### src/rtl/spi_pkg.sv
// Shared SPI definitions for the DE0-CV lab link: FSM state encoding and the
// default frame geometry that the master and the slave receiver both use.
package spi_pkg;

  typedef enum logic [2:0] {
    IDLE,
    LEAD,
    SHIFT,
    TRAIL,
    GAP
  } spi_state_e;

  localparam int SPI_DATA_W  = 16;
  localparam int SPI_CLK_DIV = 10;

endpackage

### src/rtl/spi_sclk_gen.sv
// Half-period counter for the SPI clock: while enabled it toggles sclk every
// CLK_DIV/2 cycles and flags the cycle before each registered edge.
module spi_sclk_gen #(
  parameter int CLK_DIV = 10
) (
  input  logic clk,
  input  logic reset,
  input  logic enable,
  output logic rise_tick,
  output logic fall_tick,
  output logic sclk
);

  localparam int HALF  = CLK_DIV / 2;
  localparam int CNT_W = $clog2(HALF) + 1;

  if ((CLK_DIV % 2) != 0 || CLK_DIV < 4) begin : g_bad_clk_div
    $error("spi_sclk_gen: CLK_DIV must be even and >= 4");
  end

  logic [CNT_W-1:0] cnt_q, cnt_d;
  logic             sclk_q, sclk_d;
  logic             tick;

  assign tick      = enable && (cnt_q == CNT_W'(HALF - 1));
  assign rise_tick = tick && !sclk_q;
  assign fall_tick = tick && sclk_q;
  assign sclk      = sclk_q;

  // NOTE: every _d gets its default first, so no path leaves it unassigned and no latch is inferred.
  always_comb begin
    cnt_d  = '0;
    sclk_d = 1'b0;
    if (enable) begin
      cnt_d  = tick ? '0 : cnt_q + 1'b1;
      sclk_d = sclk_q ^ tick;
    end
  end

  // NOTE: flops update with non-blocking assignments so all registers see pre-edge values.
  always_ff @(posedge clk) begin
    if (reset) begin
      cnt_q  <= '0;
      sclk_q <= 1'b0;
    end else begin
      cnt_q  <= cnt_d;
      sclk_q <= sclk_d;
    end
  end

endmodule

### src/rtl/spi_master_tx.sv
// SPI mode-0 master: one DATA_W-bit word per ssn-low frame, MSB first.
// Define SPI_MISO_CAPTURE_EN to also capture miso into rx_data.
module spi_master_tx
  import spi_pkg::*;
#(
  parameter int DATA_W  = SPI_DATA_W,
  parameter int CLK_DIV = SPI_CLK_DIV,
  parameter int GAP_CYC = 10
) (
  input  logic              clk,
  input  logic              reset,
  input  logic [DATA_W-1:0] tx_data,
  input  logic              tx_valid,
  output logic              tx_ready,
  output logic              busy,
  output logic              done,
  output logic              sclk,
  output logic              mosi,
  output logic              ssn,
  input  logic              miso,
  output logic [DATA_W-1:0] rx_data
);

  localparam int HALF     = CLK_DIV / 2;
  localparam int BIT_W    = $clog2(DATA_W) + 1;
  localparam int WAIT_MAX = (HALF > GAP_CYC) ? HALF : GAP_CYC;
  localparam int WAIT_W   = $clog2(WAIT_MAX) + 1;

  if (DATA_W < 2) begin : g_bad_data_w
    $error("spi_master_tx: DATA_W must be >= 2");
  end
  if (GAP_CYC < 1) begin : g_bad_gap_cyc
    $error("spi_master_tx: GAP_CYC must be >= 1");
  end

  spi_state_e        state_q, state_d;
  logic [BIT_W-1:0]  bit_cnt_q, bit_cnt_d;
  logic [WAIT_W-1:0] wait_cnt_q, wait_cnt_d;
  logic [DATA_W-2:0] shreg_q, shreg_d;
  logic              mosi_q, mosi_d;
  logic              ssn_q, ssn_d;
  logic              done_q, done_d;
  logic              tx_ready_q, tx_ready_d;
  logic              busy_q, busy_d;
  logic              sclk_en, rise_tick, fall_tick;

  // The edge generator runs only while sclk may toggle; TRAIL and GAP use wait_cnt.
  assign sclk_en = (state_q == LEAD) || (state_q == SHIFT);

  spi_sclk_gen #(
    .CLK_DIV(CLK_DIV)
  ) u_sclk_gen (
    .clk      (clk),
    .reset    (reset),
    .enable   (sclk_en),
    .rise_tick(rise_tick),
    .fall_tick(fall_tick),
    .sclk     (sclk)
  );

  always_comb begin
    state_d    = state_q;
    bit_cnt_d  = bit_cnt_q;
    wait_cnt_d = wait_cnt_q;
    shreg_d    = shreg_q;
    mosi_d     = mosi_q;
    ssn_d      = ssn_q;
    done_d     = 1'b0;
    unique case (state_q)
      IDLE: begin
        if (tx_valid && tx_ready_q) begin
          state_d   = LEAD;
          bit_cnt_d = '0;
          shreg_d   = tx_data[DATA_W-2:0];
          mosi_d    = tx_data[DATA_W-1];
          ssn_d     = 1'b0;
        end
      end
      LEAD: begin
        if (rise_tick) begin
          bit_cnt_d = bit_cnt_q + 1'b1;
          state_d   = SHIFT;
        end
      end
      SHIFT: begin
        if (rise_tick) begin
          bit_cnt_d = bit_cnt_q + 1'b1;
        end
        if (fall_tick) begin
          if (bit_cnt_q == BIT_W'(DATA_W)) begin
            state_d    = TRAIL;
            wait_cnt_d = '0;
          end else begin
            mosi_d  = shreg_q[DATA_W-2];
            shreg_d = shreg_q << 1;
          end
        end
      end
      TRAIL: begin
        if (wait_cnt_q == WAIT_W'(HALF - 1)) begin
          state_d    = GAP;
          wait_cnt_d = '0;
          ssn_d      = 1'b1;
          mosi_d     = 1'b0;
          done_d     = 1'b1;
        end else begin
          wait_cnt_d = wait_cnt_q + 1'b1;
        end
      end
      GAP: begin
        if (wait_cnt_q == WAIT_W'(GAP_CYC - 1)) begin
          state_d = IDLE;
        end else begin
          wait_cnt_d = wait_cnt_q + 1'b1;
        end
      end
      default: state_d = IDLE;
    endcase
    tx_ready_d = (state_d == IDLE);
    busy_d     = !tx_ready_d;
  end

  always_ff @(posedge clk) begin
    if (reset) begin
      state_q    <= IDLE;
      bit_cnt_q  <= '0;
      wait_cnt_q <= '0;
      shreg_q    <= '0;
      mosi_q     <= 1'b0;
      ssn_q      <= 1'b1;
      done_q     <= 1'b0;
      tx_ready_q <= 1'b0;
      busy_q     <= 1'b0;
    end else begin
      state_q    <= state_d;
      bit_cnt_q  <= bit_cnt_d;
      wait_cnt_q <= wait_cnt_d;
      shreg_q    <= shreg_d;
      mosi_q     <= mosi_d;
      ssn_q      <= ssn_d;
      done_q     <= done_d;
      tx_ready_q <= tx_ready_d;
      busy_q     <= busy_d;
    end
  end

  assign mosi     = mosi_q;
  assign ssn      = ssn_q;
  assign done     = done_q;
  assign tx_ready = tx_ready_q;
  assign busy     = busy_q;

`ifdef SPI_MISO_CAPTURE_EN
  logic              miso_s1_q, miso_s1_d;
  logic              miso_s2_q, miso_s2_d;
  logic [2:0]        rise_pipe_q, rise_pipe_d;
  logic [DATA_W-1:0] rx_shreg_q, rx_shreg_d;
  logic [DATA_W-1:0] rx_data_q, rx_data_d;

  // Sample two cycles after sclk rises: by then miso_s2 holds the pin value of the rise cycle.
  always_comb begin
    miso_s1_d   = miso;
    miso_s2_d   = miso_s1_q;
    rise_pipe_d = {rise_pipe_q[1:0], rise_tick};
    rx_shreg_d  = rx_shreg_q;
    rx_data_d   = rx_data_q;
    if (rise_pipe_q[2]) begin
      rx_shreg_d = {rx_shreg_q[DATA_W-2:0], miso_s2_q};
    end
    if (done_d) begin
      rx_data_d = rx_shreg_q;
    end
  end

  always_ff @(posedge clk) begin
    if (reset) begin
      miso_s1_q   <= 1'b0;
      miso_s2_q   <= 1'b0;
      rise_pipe_q <= '0;
      rx_shreg_q  <= '0;
      rx_data_q   <= '0;
    end else begin
      miso_s1_q   <= miso_s1_d;
      miso_s2_q   <= miso_s2_d;
      rise_pipe_q <= rise_pipe_d;
      rx_shreg_q  <= rx_shreg_d;
      rx_data_q   <= rx_data_d;
    end
  end

  assign rx_data = rx_data_q;
`else
  logic unused_miso;
  assign unused_miso = miso;
  assign rx_data     = '0;
`endif

endmodule

### config.mk
export PLATFORM = ihp-sg13g2
export DESIGN_NAME = spi_master_tx
export DESIGN_NICKNAME = d
export VERILOG_FILES = /design/src/rtl/spi_pkg.sv /design/src/rtl/spi_sclk_gen.sv /design/src/rtl/spi_master_tx.sv
export SDC_FILE = /design/constraint.sdc
export NUM_CORES = 1
export LEC_CHECK = 0
export BUFFER_PORTS_ARGS = -buffer_cell sg13g2_buf_2
export CAP_MARGIN = 20
export CORE_ASPECT_RATIO = 1.1
export CORE_UTILIZATION = 35
export DETAILED_ROUTE_END_ITERATION = 8
export PLACE_DENSITY = 0.66
export SYNTH_ARGS = -nofsm -noshare
export SYNTH_HDL_FRONTEND = slang
export SYNTH_HIERARCHICAL = 1
export SYNTH_SLANG_ARGS = --single-unit
### constraint.sdc
create_clock -name clk -period 1.7 [get_ports clk]
set_input_delay 0.17 -clock clk [delete_from_list [all_inputs] [get_ports clk]]
set_output_delay 0.17 -clock clk [all_outputs]
set_load 0.02 [all_outputs]
# Word level (Yosys, flattened, before mapping)

Index checks and enable logic that the tools add are counted.

Bits in registers: 38
Bits of input ports: 20
Word-level logic and storage cells: 83

$add $sub $neg: 3
Equality and inequality tests: 15
Mux-type cells: 28
Bitwise logic cells: 3
Reductions and logical operators: 23

Operators by type and width:

| operator                                             | count |
|---|---|
| 2-to-1 mux 15 bit                                    | 3 |
| 2-to-1 mux 5 bit                                     | 6 |
| one-hot mux 15 bit (2 select lines)                  | 1 |
| 2-to-1 mux 3 bit                                     | 6 |
| one-hot mux 3 bit (5 select lines)                   | 1 |
| one-hot mux 5 bit (3 select lines)                   | 1 |
| adder 5 x 1 -> 5 bit (second input constant)         | 2 |
| inequality test 2 bit (second input constant)        | 5 |
| one-hot mux 5 bit (2 select lines)                   | 1 |
| AND reduction 4 bit                                  | 2 |
| 2-to-1 mux 1 bit                                     | 7 |
| equality test 3 x 2 -> 1 bit (second input constant) | 2 |
| logical NOT 3 bit                                    | 2 |
| AND reduction 3 bit                                  | 2 |
| nonzero test 2 bit                                   | 3 |
| nonzero test 3 bit                                   | 2 |
| OR reduction 2 bit                                   | 3 |
| equality test 5 x 3 -> 1 bit (second input constant) | 1 |
| equality test 5 x 4 -> 1 bit (second input constant) | 1 |
| equality test 5 bit (second input constant)          | 1 |
| AND reduction 5 bit                                  | 1 |
| adder 4 x 1 -> 4 bit (second input constant)         | 1 |
| equality test 4 x 3 -> 1 bit (second input constant) | 1 |
| logical AND 1 bit                                    | 4 |
| 10 further kinds                                     | 13 |

# Depth between registers and ports, before layout

Gate-level depths: netlist of the first run.

Depth after elaboration: 8
Gate-level depth with buffers: 12

# Hierarchy

The synthesis of the first run kept the hierarchy.

By module, submodules not included:

| module        | times used | cells each | area each (µm²) | sequential area each (µm²) |
|---|---|---|---|---|
| spi_master_tx | 1          | 234        | 3,521.5         | 1,616.6 |
| spi_sclk_gen  | 1          | 29         | 475.4           | 244.9 |

# Worst setup path before layout of the first run

No wires, ideal clock.

Kind: register -> register
Start point: register state_q[0]
End point: register bit_cnt_q[2]
Setup time: 0.125 ns
Arrival: 1.529 ns
Setup slack: 0.046 ns
Stages on the path, launching flop included: 11
Path through: dfrbpq_1 buf_1 xnor2_1 nor2_1 nand3_1 nor2_1 a21oi_1 a221oi_1 nand4_1 a21o_1 a21oi_2

Longest elaborated chain between the ends: 6
Elaborated cells on any way between the ends: 12
Those cells by class: eq/ne (4); mux (1); reduce/logical (7)

Ends and longest elaborated chain:

| item                                                                                | RTL line             | RTL |
|---|---|---|
| start: declaration                                                                  | spi_master_tx.sv:36  | `spi_state_e state_q, state_d;` |
| start signal: assignment                                                            | spi_master_tx.sv:135 | `state_q <= state_d;` |
| equality test 3 x 1 -> 1 bit / equality test 3 x 2 -> 1 bit (equally long branches) | spi_master_tx.sv:48  | `assign sclk_en = (state_q == LEAD) \|\| (state_q == SHIFT);` |
| logical OR 1 bit (*)                                                                | spi_master_tx.sv:48  |  |
| named net sclk_en                                                                   | spi_master_tx.sv:45  | `logic sclk_en, rise_tick, fall_tick;` |
| logical AND 1 bit (*)                                                               | spi_sclk_gen.sv:25   | `assign tick = enable && (cnt_q == CNT_W'(HALF - 1));` |
| logical AND 1 bit (*)                                                               | spi_sclk_gen.sv:26   | `assign rise_tick = tick && !sclk_q;` |
| named net rise_tick                                                                 | spi_master_tx.sv:45  |  |
| inequality test 2 x 1 -> 1 bit (no line) (*)                                        | n/a                  |  |
| AND reduction 3 bit (no line) (*)                                                   | n/a                  |  |
| end signal: assignment                                                              | spi_master_tx.sv:136 | `bit_cnt_q <= bit_cnt_d;` |
| end: declaration                                                                    | spi_master_tx.sv:37  | `logic [BIT_W-1:0] bit_cnt_q, bit_cnt_d;` |

Mark *: on every way through the listed nets, which the timed path passes. The rest lies on a longest branch.
A chain may end at the register's enable or synchronous reset.

# Worst setup path after layout of the first run

Start point: register state_q[1]
End point: register wait_cnt_q[1]

Longest elaborated chain between the ends: 6
Elaborated cells on any way between the ends: 13
Those cells by class: eq/ne (7); mux (1); reduce/logical (5)

Ends and longest elaborated chain:

| item                                                                                | RTL line             | RTL |
|---|---|---|
| equality test 3 x 1 -> 1 bit / equality test 3 x 2 -> 1 bit (equally long branches) | spi_master_tx.sv:48  |  |
| logical OR 1 bit (*)                                                                | spi_master_tx.sv:48  |  |
| named net sclk_en                                                                   | spi_master_tx.sv:45  |  |
| logical AND 1 bit (*)                                                               | spi_sclk_gen.sv:25   |  |
| logical AND 1 bit (*)                                                               | spi_sclk_gen.sv:27   | `assign fall_tick = tick && sclk_q;` |
| named net fall_tick                                                                 | spi_master_tx.sv:45  |  |
| inequality test 2 bit (no line) (*)                                                 | n/a                  |  |
| AND reduction 4 bit (no line) (*)                                                   | n/a                  |  |
| end signal: assignment                                                              | spi_master_tx.sv:137 | `wait_cnt_q <= wait_cnt_d;` |
| end: declaration                                                                    | spi_master_tx.sv:38  | `logic [WAIT_W-1:0] wait_cnt_q, wait_cnt_d;` |

Marks and branches as above.

==> results of run 1 <==
## logic make-up (layout without fill, tap and decap cells)
kind of cell              count (synthesis)  in the layout  synth area share [%]
AOI/OAI and AO/OA                        40             40                  10.2
xor gates and xnor gates                  3              3                  1.09
buffers and inverters                    38             63                  6.72
DFF                                      38             38                  46.6
muxes                                    17             17                  7.72
other                                     3             54                 0.545
and+or+nand+nor                         124            124                  27.2
## layout make-up
type / count / area [µm²]
Clock inverter: 2 / 10.9
Sequential cell: 38 / 1860
Tie cell: 54 / 392
Timing Repair Buffer: 42 / 365
Fill cell: 730 / 6430
Clock buffer: 9 / 131
Inverter: 10 / 54.4
Multi-Input combinational cell: 184 / 1860
## what timing repair did
| action | 4_1_cts | 5_1_grt |
|---|---|---|
| resized for setup | 0 | 4 |
| setup buffers | 0 | 1 |
| endpoints found under the setup margin | 0 | 23 |
## cells in the final DEF (no fill, tap or decap), drive strengths merged, types with 2 or more instances in the layout
cell / instances
a21o: 3
a21oi: 15
a221oi: 3
a22oi: 6
and2: 4
buf: 51
dfrbpq: 38
inv: 12
mux2: 17
nand2: 9
nand2b: 5
nand3: 5
nand3b: 3
nand4: 2
nor2: 43
nor2b: 24
nor3: 21
nor4: 2
o21ai: 13
or3: 2
tiehi: 38
tielo: 16
xnor2: 2
## synth_stat cells
master and n:
xnor2_1 2, nand4_1 2, nand2_2 1, nor3_1 21, a221oi_1 3, and4_1 1, o21ai_1 13, tielo 1
nor2_2 2, a21oi_1 14, mux2_1 17, buf_2 2, nand2_1 8, nand2b_1 5, nor2b_1 23, nor2b_2 1
or4_1 1, a21oi_2 1, tiehi 2, a21o_1 3, a22oi_1 6, buf_1 25, or3_1 2, nor2_1 41
nand3b_1 3, or2_2 1, nor4_1 2, inv_1 10, nand3_1 5, xor2_1 1, buf_4 1, and2_1 4
dfrbpq_1 38, and3_1 1
## metrics by stage
stage / area, µm² / cells
global placement: 4500 / 327
global route: 4670 / 339
finish: 4670 / 339
floorplan: 4370 / 314
CTS: 4640 / 338
detailed placement: 4500 / 327
## metal layers
layer	part of all wire (%)	GRT usage, %	up-vias	wire [µm]
Metal1	-	-	1003	-
Metal2	56	12.3	787	3590
Metal3	43	6.97	18	2780
Metal4	1.5	0	0	96
Metal5	0	0	-	0
## registers in the layout, summed over array words and instances, names as in the netlist, 3 cells and up
signal            flops
wait_cnt_q            5
u_sclk_gen/cnt_q      4
shreg_q              15
state_q               3
bit_cnt_q             5
## power groups by stage
| stage | clock, µW | sequential, µW | combinational, µW |
|---|---|---|---|
| detailed placement | 0 | 1280 | 144 |
| floorplan | 0 | 1280 | 107 |
| global placement | 0 | 1280 | 142 |
| CTS | 424 | 1260 | 145 |
| finish | 402 | 1260 | 149 |
| global route | 458 | 1260 | 169 |
## worst max-delay path: cells and delay by family (launching register included)
| family | cells | cell delay [ns] |
|---|---|---|
| and+or+nand+nor | 6 | 0.88 |
| DFF | 1 | 0.21 |
| AOI/OAI and AO/OA | 2 | 0.17 |
| xor gates and xnor gates | 1 | 0.16 |
## worst max-delay path by stage
stage,from,end,slack [ns]
2_1_floorplan,state_q[0]$_SDFF_PP0_,bit_cnt_q[2]$_SDFFE_PP0P_,0.05
4_1_cts,state_q[1]$_SDFF_PP0_,shreg_q[5]$_SDFFE_PP0P_,0.004
6_report,state_q[1]$_SDFF_PP0_,wait_cnt_q[1]$_SDFFE_PP0P_,0.14
5_1_grt,state_q[1]$_SDFF_PP0_,wait_cnt_q[1]$_SDFFE_PP0P_,0.008
3_3_place_gp,state_q[1]$_SDFF_PP0_,shreg_q[5]$_SDFFE_PP0P_,0.06
3_5_place_dp,state_q[1]$_SDFF_PP0_,shreg_q[5]$_SDFFE_PP0P_,0.04
==> summary.txt, run 1 <==
Worst setup path
  • R2R depth: 9
  • Reg-to-reg startpoint: state_q[1]$_SDFF_PP0_
  • Critical path arrival: 1.66 ns
  • Max FO, Critical Path: 6
  • Flop-to-flop setup slack: roughly 0.14 ns
  • Most used cell, CP: nor2_2
  • Crit-path cells: xnor2_1 > nor2_2 > nand3_1 > nor2_2 > nor2b_1 > and4_1 > a221oi_1 > or4_1 > a21oi_1
  • Crit path max-delay cell type: or4_1
  • Crit path required time: 1.80 ns
  • Crit Path Class: flip-flop to flip-flop
  • Worst Setup End Kind: flip-flop
  • Critical path startpoint category: flip-flop
  • Worst path max stage delay: 0.23 ns
  • Worst r2r dst: wait_cnt_q[1]$_SDFFE_PP0P_

STA
  • Worst slew pin tran: roughly 0.45 ns
  • Fmax: 642 MHz
  • Setup violators final: 0
  • Worst Skew: about 0.0057 ns
  • Sum Neg Setup Slack: 0 ns
  • Fin. Hold Viols: 0
  • Min setup slack post-route: between 0.1 and 0.15 ns
  • Final hold slack: 0.126 ns
  • Max-fanout violation count: 0
  • Relative slew slack: about 82%
  • Fin crit share: 91.6%
  • Pins over their slew limit: 0
  • RSZ-0062 raised after global routing: no
  • Minimum clock period: roughly 1.6 ns

Power
  • P per Cell Area: a little under 400 mW/mm²
  • Sequential share of power: roughly 70%
  • VDD IR max: just under 3000 µV
  • Leak Pwr: ~0.4 µW
  • Pint: 1510 µW
  • Clk pwr share: 22.2%
  • Psw: 301 µW
  • Comb power frac: a little over 8%
  • Switching share of power: 16.6%
  • Pwr Total: between 1500 and 2000 µW

Run
  • MaxCap Viol Count: 0

Routing
  • DRT antenna net count: 0
  • Vias/cell: about 5.3
  • DR vias: 1808
  • DRT Wirelength: roughly 6500 µm
  • Iteration-0 DRC Markers: between 100 and 150
  • Pre-antenna DRT Iters: 4
  • WL per Instance: 19.1 µm
  • Drt drc: 0

Logic synthesis
  • YS warnings: 4
  • Syn Std Cell Area: 0.00400 mm²
  • Syn_area_per_cell: approximately 15 µm²
  • Register bit total from synthesis: 38
  • Post-synthesis sequential area ratio: between 40% and 50%
  • Area contributors post-synth: dfrbpq_1 (47%), mux2_1 (7.7%), nor2_1 (7.4%)
  • Mapped Cells: about 260
  • Synth area leader: dfrbpq_1
  • Number of library cell types mapped by synthesis: 34
  • Share of the synthesized area in the top cell type: 46.6%

Final layout
  • Utilization after layout: 42.1%
  • ANT cells: 0
  • Layout net count: about 360
  • Share of cells above drive strength 1: 14.2%
  • Layout area overhead: 16.8%

Floorplan
  • Num rows: 29
  • Io pins: between 40 and 50
  • Initial core utilization: 36.0%
  • Die area: roughly 0.020 mm²
  • Die W: approximately 140 µm
  • Core Area: ~0.011 mm²
  • Die height: 147 µm
  • # Taps: 0

Hold path
  • Min-delay src: reset
  • Min-Delay Endpoint: bit_cnt_q[2]$_SDFFE_PP0P_
  • Worst hold path class: input port to flip-flop
  • WHS Path Cells: 2

Global routing
  • Initial antenna violation count: 0
  • Largest net degree at the start of global routing: 9
  • First-pass GRT wire length: 10600 µm
  • GRT Overall Usage: under 10%
  • Vias in the first global route: roughly 1800
  • Total congestion overflow: 0

Clock network
  • Max H-tree Level: 3
  • Worst-path clk slew: 0.04 ns
  • Clock latency on the worst-skew pair: about 0.23 ns
  • CTS root buf: buf_4
  • CTS Buf Count: 9
  • CTS Sinks: 38
  • Clock buffer depth: 2
  • Post-CTS Hold Buffers: 0
  • CTS tree: built

Place
  • Post-DP HPWL: slightly above 5000 µm
  • Pre-CTS setup slack: 0.0360 ns
  • Global placement routability congestion: 0.478
  • Port bufs: 24

Status
  • Status: finished, final reports clean
No activity file was read; power rests on OpenSTA's default activity.
==> run 2, diff against run 1 <==
--- a/config.mk
+++ b/config.mk
@@ -12,3 +12,3 @@
 export DETAILED_ROUTE_END_ITERATION = 8
-export PLACE_DENSITY = 0.66
+export PLACE_DENSITY = 0.64
 export SYNTH_ARGS = -nofsm -noshare
==> constraint.sdc (replaced) <==
create_clock -name clk -period 1.83 [get_ports clk]
set_input_delay 0 -clock clk [delete_from_list [all_inputs] [get_ports clk]]
set_output_delay 0 -clock clk [all_outputs]
set_load 0.02 [all_outputs]
==> summary.txt, run 2 (synthesized netlist as in run 1, its figures left out) <==
STA
  • Pins over their slew limit: 0 (unchanged)
  • Max-fanout violation count: 0 (unchanged)
  • Fmax: 622 MHz (was 642 MHz)
  • Fin. Hold Viols: 0 (unchanged)
  • Setup violators final: 0 (unchanged)
  • Relative slew slack: 82.7% (was 81.9%)
  • Sum Neg Setup Slack: 0 ns (unchanged)
  • Fin crit share: 87.8% (was 91.6%)
  • Worst slew pin tran: 0.435 ns (was 0.453 ns)
  • RSZ-0062 raised after global routing: no (unchanged)
  • Min setup slack post-route: 0.223 ns (was 0.142 ns)
  • Minimum clock period: 1.61 ns (was 1.56 ns)
  • Worst Skew: 0.00542 ns (was 0.00566 ns)

Hold path
  • WHS Path Cells: 4 (was 2)
  • Min-delay src: tx_data[3] (was reset)
  • Worst hold path class: input port to flip-flop (unchanged)
  • Min-Delay Endpoint: shreg_q[3]$_SDFFE_PP0P_ (was bit_cnt_q[2]$_SDFFE_PP0P_)

Final layout
  • Most frequent cells in the layout: nor2_1 (41), dfrbpq_1 (38), tiehi (38) (was nor2_1 (38), dfrbpq_1 (38), tiehi (38))
  • Largest Register: shreg_q (unchanged)
  • Layout area overhead: 16.8% (about the same)
  • Utilization after layout: 42.0% (was 42.1%)
  • Layout net count: 360 (was 359)
  • Commonest non-fill, non-tap cell in the layout: nor2_1
  • Biggest registers after layout: shreg_q (15), bit_cnt_q (5), wait_cnt_q (5) (unchanged)
  • ANT cells: 0 (unchanged)
  • Largest register FFs: 15 (unchanged)
  • FILL cells: 706 (was 730)
  • Share of cells above drive strength 1: 11.5% (was 14.2%)

Global routing
  • GR peak layer: Metal2 (unchanged)
  • First-pass GRT wire length: 10700 µm (was 10600 µm)
  • Vias in the first global route: 1894 (was 1843)
  • Metal3 Use GR: 7.28% (was 6.97%)
  • Metal2 usage: 12.0% (was 12.3%)
  • Initial antenna violation count: 0 (unchanged)
  • Total congestion overflow: 0 (unchanged)
  • Largest net degree at the start of global routing: 9 (unchanged)
  • Routing usage on Metal4: 0.0470% (was 0%)
  • GRT Overall Usage: 4.67% (was 4.62%)

Power
  • Leak Pwr: 0.415 µW (was 0.408 µW)
  • VDD IR max: 2220 µV (was 2960 µV)
  • Pwr Total: 1680 µW (was 1810 µW)
  • P per Cell Area: 361 mW/mm² (was 388 mW/mm²)

Floorplan
  • Core Area: 0.0111 mm² (unchanged)
  • Initial core utilization: 36.0% (unchanged)
  • Io pins: 42 (unchanged)
  • Die height: 147 µm (unchanged)
  • # Taps: 0 (unchanged)
  • Die W: 137 µm (unchanged)
  • Num rows: 29 (unchanged)
  • Die area: 0.0201 mm² (unchanged)

Routing
  • Vias/cell: 5.22 (was 5.33)
  • WL per Instance: 18.9 µm (was 19.1 µm)
  • WL Metal4: 80 µm (was 96 µm)
  • Pre-antenna DRT Iters: 4 (unchanged)
  • Iteration-0 DRC Markers: 136 (was 113)
  • DRT Wirelength: 6440 µm (was 6460 µm)
  • DRT antenna net count: 0 (unchanged)
  • Drt drc: 0 (unchanged)
  • Routed Metal3 length: 2780 µm (about the same)
  • DR vias: 1776 (was 1808)
  • Wl on Metal2: 3570 µm (was 3590 µm)

Run
  • MaxCap Viol Count: 0 (unchanged)

Worst setup path
  • Worst Setup End Kind: flip-flop (unchanged)
  • Critical path startpoint category: flip-flop (unchanged)
  • R2R depth: 10 (was 9)
  • Worst r2r dst: shreg_q[2]$_SDFFE_PP0P_ (was wait_cnt_q[1]$_SDFFE_PP0P_)
  • Crit Path Class: flip-flop to flip-flop (unchanged)
  • Flop-to-flop setup slack: 0.22 ns (was 0.14 ns)
  • Crit path required time: 1.91 ns (was 1.80 ns)
  • Reg-to-reg startpoint: state_q[0]$_SDFF_PP0_ (was state_q[1]$_SDFF_PP0_)
  • Max FO, Critical Path: 8 (was 6)
  • Critical path arrival: 1.69 ns (was 1.66 ns)

Clock network
  • Clock buffer depth: 2 (unchanged)
  • Post-cts resize count: 0 (unchanged)
  • CTS Buf Count: 9 (unchanged)
  • CTS root buf: buf_4 (unchanged)
  • Max H-tree Level: 3 (unchanged)
  • Worst-path clk slew: 0.04 ns (about the same)
  • CTS tree: built (unchanged)
  • CTS Sinks: 38 (unchanged)
  • Setup Buffers After CTS: 0 (unchanged)
  • Clock latency on the worst-skew pair: 0.22 ns (was 0.23 ns)

Place
  • Pre-CTS setup slack: 0.215 ns (was 0.0360 ns)
  • Port bufs: 24 (unchanged)
  • Post-DP HPWL: 5130 µm (was 5040 µm)
  • Global placement routability congestion: 0.478 (about the same)

Status
  • Status: finished, final reports clean (unchanged)
==> run 2: what timing repair did <==
item / CTS / global route
hold buffers: 2 / 0
endpoints found under the hold margin: 4 / 0
setup endpoints to repair: 0 / 0
==> run 2: metal layers <==
metal	vias to the layer above	part of all wire, %
Metal1	1005	-
Metal2	757	56
Metal3	14	43
Metal4	0	1.2
Metal5	-	0
==> run 2: how the worst max path moves through the flow <==
stage	startpoint	cells after the start	to	slack, ns
2_1_floorplan	state_q[0]$_SDFF_PP0_	10	bit_cnt_q[2]$_SDFFE_PP0P_	0.18
3_3_place_gp	state_q[0]$_SDFF_PP0_	10	shreg_q[2]$_SDFFE_PP0P_	0.27
3_5_place_dp	state_q[0]$_SDFF_PP0_	10	shreg_q[2]$_SDFFE_PP0P_	0.21
4_1_cts	state_q[0]$_SDFF_PP0_	10	shreg_q[2]$_SDFFE_PP0P_	0.20
5_1_grt	state_q[0]$_SDFF_PP0_	10	shreg_q[2]$_SDFFE_PP0P_	0.06
6_report	state_q[0]$_SDFF_PP0_	10	shreg_q[2]$_SDFFE_PP0P_	0.22
==> run 2: per-stage QoR <==
step                cell area (µm²)  instances  hold WS (ns)
CTS                            4670        340        0.0433
global placement               4490        327         0.174
floorplan                      4370        314         0.119
detailed placement             4490        327         0.175
finish                         4670        340        0.0588
global route                   4670        340        0.0438
==> run 2: final cells by class <==
type / count / area [µm²] / area share (%)
Sequential cell: 38 / 1860 / 39.9
Multi-Input combinational cell: 184 / 1850 / 39.5
Tie cell: 54 / 392 / 8.39
Timing Repair Buffer: 43 / 374 / 8.01
Clock buffer: 9 / 131 / 2.80
Inverter: 10 / 54.4 / 1.17
Clock inverter: 2 / 10.9 / 0.233
==> run 2: where the power goes <==
part           switching, µW  internal, µW  total (µW)
logic                   78.1          58.3         136
clock network            191           184         375
registers               10.9          1160        1170
==> run 2: critical path: stages (launching register included) <==
cell and delay, ns:
dfrbpq_1 0.19, xnor2_1 0.12, nor2_1 0.11, nand3_1 0.12, nor2_1 0.18, nand2_1 0.09
a21oi_1 0.09, o21ai_1 0.18, buf_1 0.18, nor2b_1 0.10, nor3_1 0.11
==> run 3, diff against run 2 <==
Settings changed: RECOVER_POWER set to 25.
==> summary.txt, run 3 (synthesized netlist as in run 1, its figures left out) <==
Routing
  • DRT antenna net count: 0 (unchanged)
  • Drt drc: 0 (unchanged)
  • DR vias: 1778 (was 1776)
  • Iteration-0 DRC Markers: 138 (was 136)
  • DRT Wirelength: 6430 µm (was 6440 µm)
  • Pre-antenna DRT Iters: 4 (unchanged)
  • Vias/cell: 5.23 (was 5.22)
  • WL per Instance: 18.9 µm (about the same)

Power
  • Clk pwr share: 22.3% (about the same)
  • Pint: 1400 µW (about the same)
  • Comb power frac: 8.0% (was 8.1%)
  • Sequential share of power: 69.7% (was 69.6%)
  • VDD IR max: 3050 µV (was 2220 µV)
  • Leak Pwr: 0.416 µW (was 0.415 µW)
  • P per Cell Area: 361 mW/mm² (about the same)
  • Switching share of power: 16.6% (about the same)
  • Psw: 280 µW (about the same)

Worst setup path
  • R2R depth: 10 (unchanged)
  • Crit Path Class: flip-flop to flip-flop (unchanged)
  • Worst r2r dst: shreg_q[2]$_SDFFE_PP0P_ (unchanged)
  • Critical path startpoint category: flip-flop (unchanged)
  • Reg-to-reg startpoint: state_q[0]$_SDFF_PP0_ (unchanged)
  • Crit path required time: 1.91 ns (about the same)
  • Crit path from: state_q[0]$_SDFF_PP0_ (unchanged)
  • Critical Path End: shreg_q[2]$_SDFFE_PP0P_ (unchanged)
  • Worst Setup End Kind: flip-flop (unchanged)
  • Max FO, Critical Path: 8 (unchanged)
  • Critical path arrival: 1.69 ns (about the same)
  • Flop-to-flop setup slack: 0.22 ns (about the same)

Clock network
  • CTS Buf Count: 9 (unchanged)
  • Max H-tree Level: 3 (unchanged)
  • Worst-path clk slew: 0.04 ns (about the same)
  • CTS tree: built (unchanged)
  • Post-cts resize count: 0 (unchanged)
  • CTS root buf: buf_4 (unchanged)
  • CTS Sinks: 38 (unchanged)
  • Clock latency on the worst-skew pair: 0.22 ns (about the same)
  • Clock buffer depth: 2 (unchanged)

Final layout
  • Commonest non-fill, non-tap cell in the layout: nor2_1 (unchanged)
  • Largest Register: shreg_q (unchanged)
  • Layout net count: 360 (unchanged)
  • Most frequent cells in the layout: nor2_1 (41), dfrbpq_1 (38), tiehi (38) (unchanged)
  • Biggest registers after layout: shreg_q (15), bit_cnt_q (5), wait_cnt_q (5) (unchanged)
  • ANT cells: 0 (unchanged)
  • Share of cells above drive strength 1: 9.71% (was 11.5%)
  • Largest register FFs: 15 (unchanged)
  • Layout area overhead: 16.5% (was 16.8%)
  • Finished Layout Cells: 340 (unchanged)

Place
  • Global placement routability congestion: 0.478 (unchanged)
  • Port bufs: 24 (unchanged)
  • Number of cells in the design after placement: 327 (unchanged)
  • Post-DP HPWL: 5130 µm (unchanged)

Global routing
  • Initial antenna violation count: 0 (unchanged)
  • First-pass GRT wire length: 10700 µm (unchanged)
  • GRT Overall Usage: 4.67% (unchanged)
  • Largest net degree at the start of global routing: 9 (unchanged)
  • Vias in the first global route: 1894 (unchanged)
  • Total congestion overflow: 0 (unchanged)

STA
  • Relative slew slack: 82.7% (about the same)
  • Max-fanout violation count: 0 (unchanged)
  • Setup violators final: 0 (unchanged)
  • Worst Skew: 0.00542 ns (about the same)
  • Fin crit share: 87.8% (about the same)
  • Pins over their slew limit: 0 (unchanged)
  • Sum Neg Setup Slack: 0 ns (unchanged)
  • Fmax: 622 MHz (about the same)
  • Minimum clock period: 1.61 ns (about the same)
  • Worst slew pin tran: 0.435 ns (about the same)
  • RSZ-0062 raised after global routing: no (unchanged)
  • Fin. Hold Viols: 0 (unchanged)

Floorplan
  • Die W: 137 µm (unchanged)
  • Die height: 147 µm (unchanged)
  • Core Area: 0.0111 mm² (unchanged)
  • # Taps: 0 (unchanged)
  • Io pins: 42 (unchanged)
  • Num rows: 29 (unchanged)
  • Die area: 0.0201 mm² (unchanged)
  • Initial core utilization: 36.0% (unchanged)

Hold path
  • Worst hold path class: input port to flip-flop (unchanged)

Status
  • Status: finished, final reports clean (unchanged)

Run
  • MaxCap Viol Count: 0 (unchanged)
## run 3: cell types whose count changed in the layout (fill, tap and decap cells not counted)
cell   change
buf_1      +6
buf_2      -6
## run 3: final cells by class
type	instances	area [µm²]
multi-input cells	184	1850
clock buffers	9	131
inverters	10	54.4
fillers	705	6440
flip-flops and latches	38	1860
tie cells	54	392
clock inverters	2	10.9
repair buffers	43	363
## run 3: critical path, stage by stage (launching register included)
cell      delay [ns]
dfrbpq_1        0.19
xnor2_1         0.12
nor2_1          0.11
nand3_1         0.12
nor2_1          0.18
nand2_1         0.09
a21oi_1         0.09
o21ai_1         0.18
buf_1           0.18
nor2b_1         0.10
nor3_1          0.11
## run 3: worst min-delay path by stage
stage,from,endpoint,slack [ns],depth (start not counted)
floorplan,reset,u_sclk_gen/cnt_q[2]$_SDFF_PP0_,0.12,3
global placement,reset,bit_cnt_q[4]$_SDFFE_PP0P_,0.17,2
detailed placement,reset,bit_cnt_q[4]$_SDFFE_PP0P_,0.18,2
CTS,tx_data[3],shreg_q[3]$_SDFFE_PP0P_,0.04,4
global route,tx_data[3],shreg_q[3]$_SDFFE_PP0P_,0.04,4
finish,tx_data[3],shreg_q[3]$_SDFFE_PP0P_,0.06,4
## run 3: metal layers
layer   up-vias  global-route usage (%)  wire length (µm)
Metal1     1004                       -                 -
Metal2      758                    12.0              3560
Metal3       16                    7.28              2780
Metal4        0                  0.0470                83
Metal5        -                       0                 0
## run 3: per-stage QoR
step | instance area, µm² | hold slack (ns) | power [µW] | util, % | setup slack, ns
5_1_grt | 4660 | 0.0438 | 1760 | 42.0 | 0.0617
3_5_place_dp | 4490 | 0.175 | 1320 | 40.5 | 0.215
4_1_cts | 4670 | 0.0433 | 1700 | 42.0 | 0.196
2_1_floorplan | 4370 | 0.119 | 1290 | - | 0.176
6_report | 4660 | 0.0588 | 1680 | 42.0 | 0.223
3_3_place_gp | 4490 | 0.174 | 1320 | 40.5 | 0.266
## run 3: power groups by stage
stage	Clock, µW	Combinational (µW)	Sequential [µW]
2_1_floorplan	0	99.2	1190
3_3_place_gp	0	130	1190
3_5_place_dp	0	132	1190
4_1_cts	396	135	1170
5_1_grt	436	153	1170
6_report	375	135	1170
## run 3: timing repair
item                      4_1_cts  5_1_grt
hold buffers                    2        0
hold endpoints to repair        4        0
setup buffers                   0        0
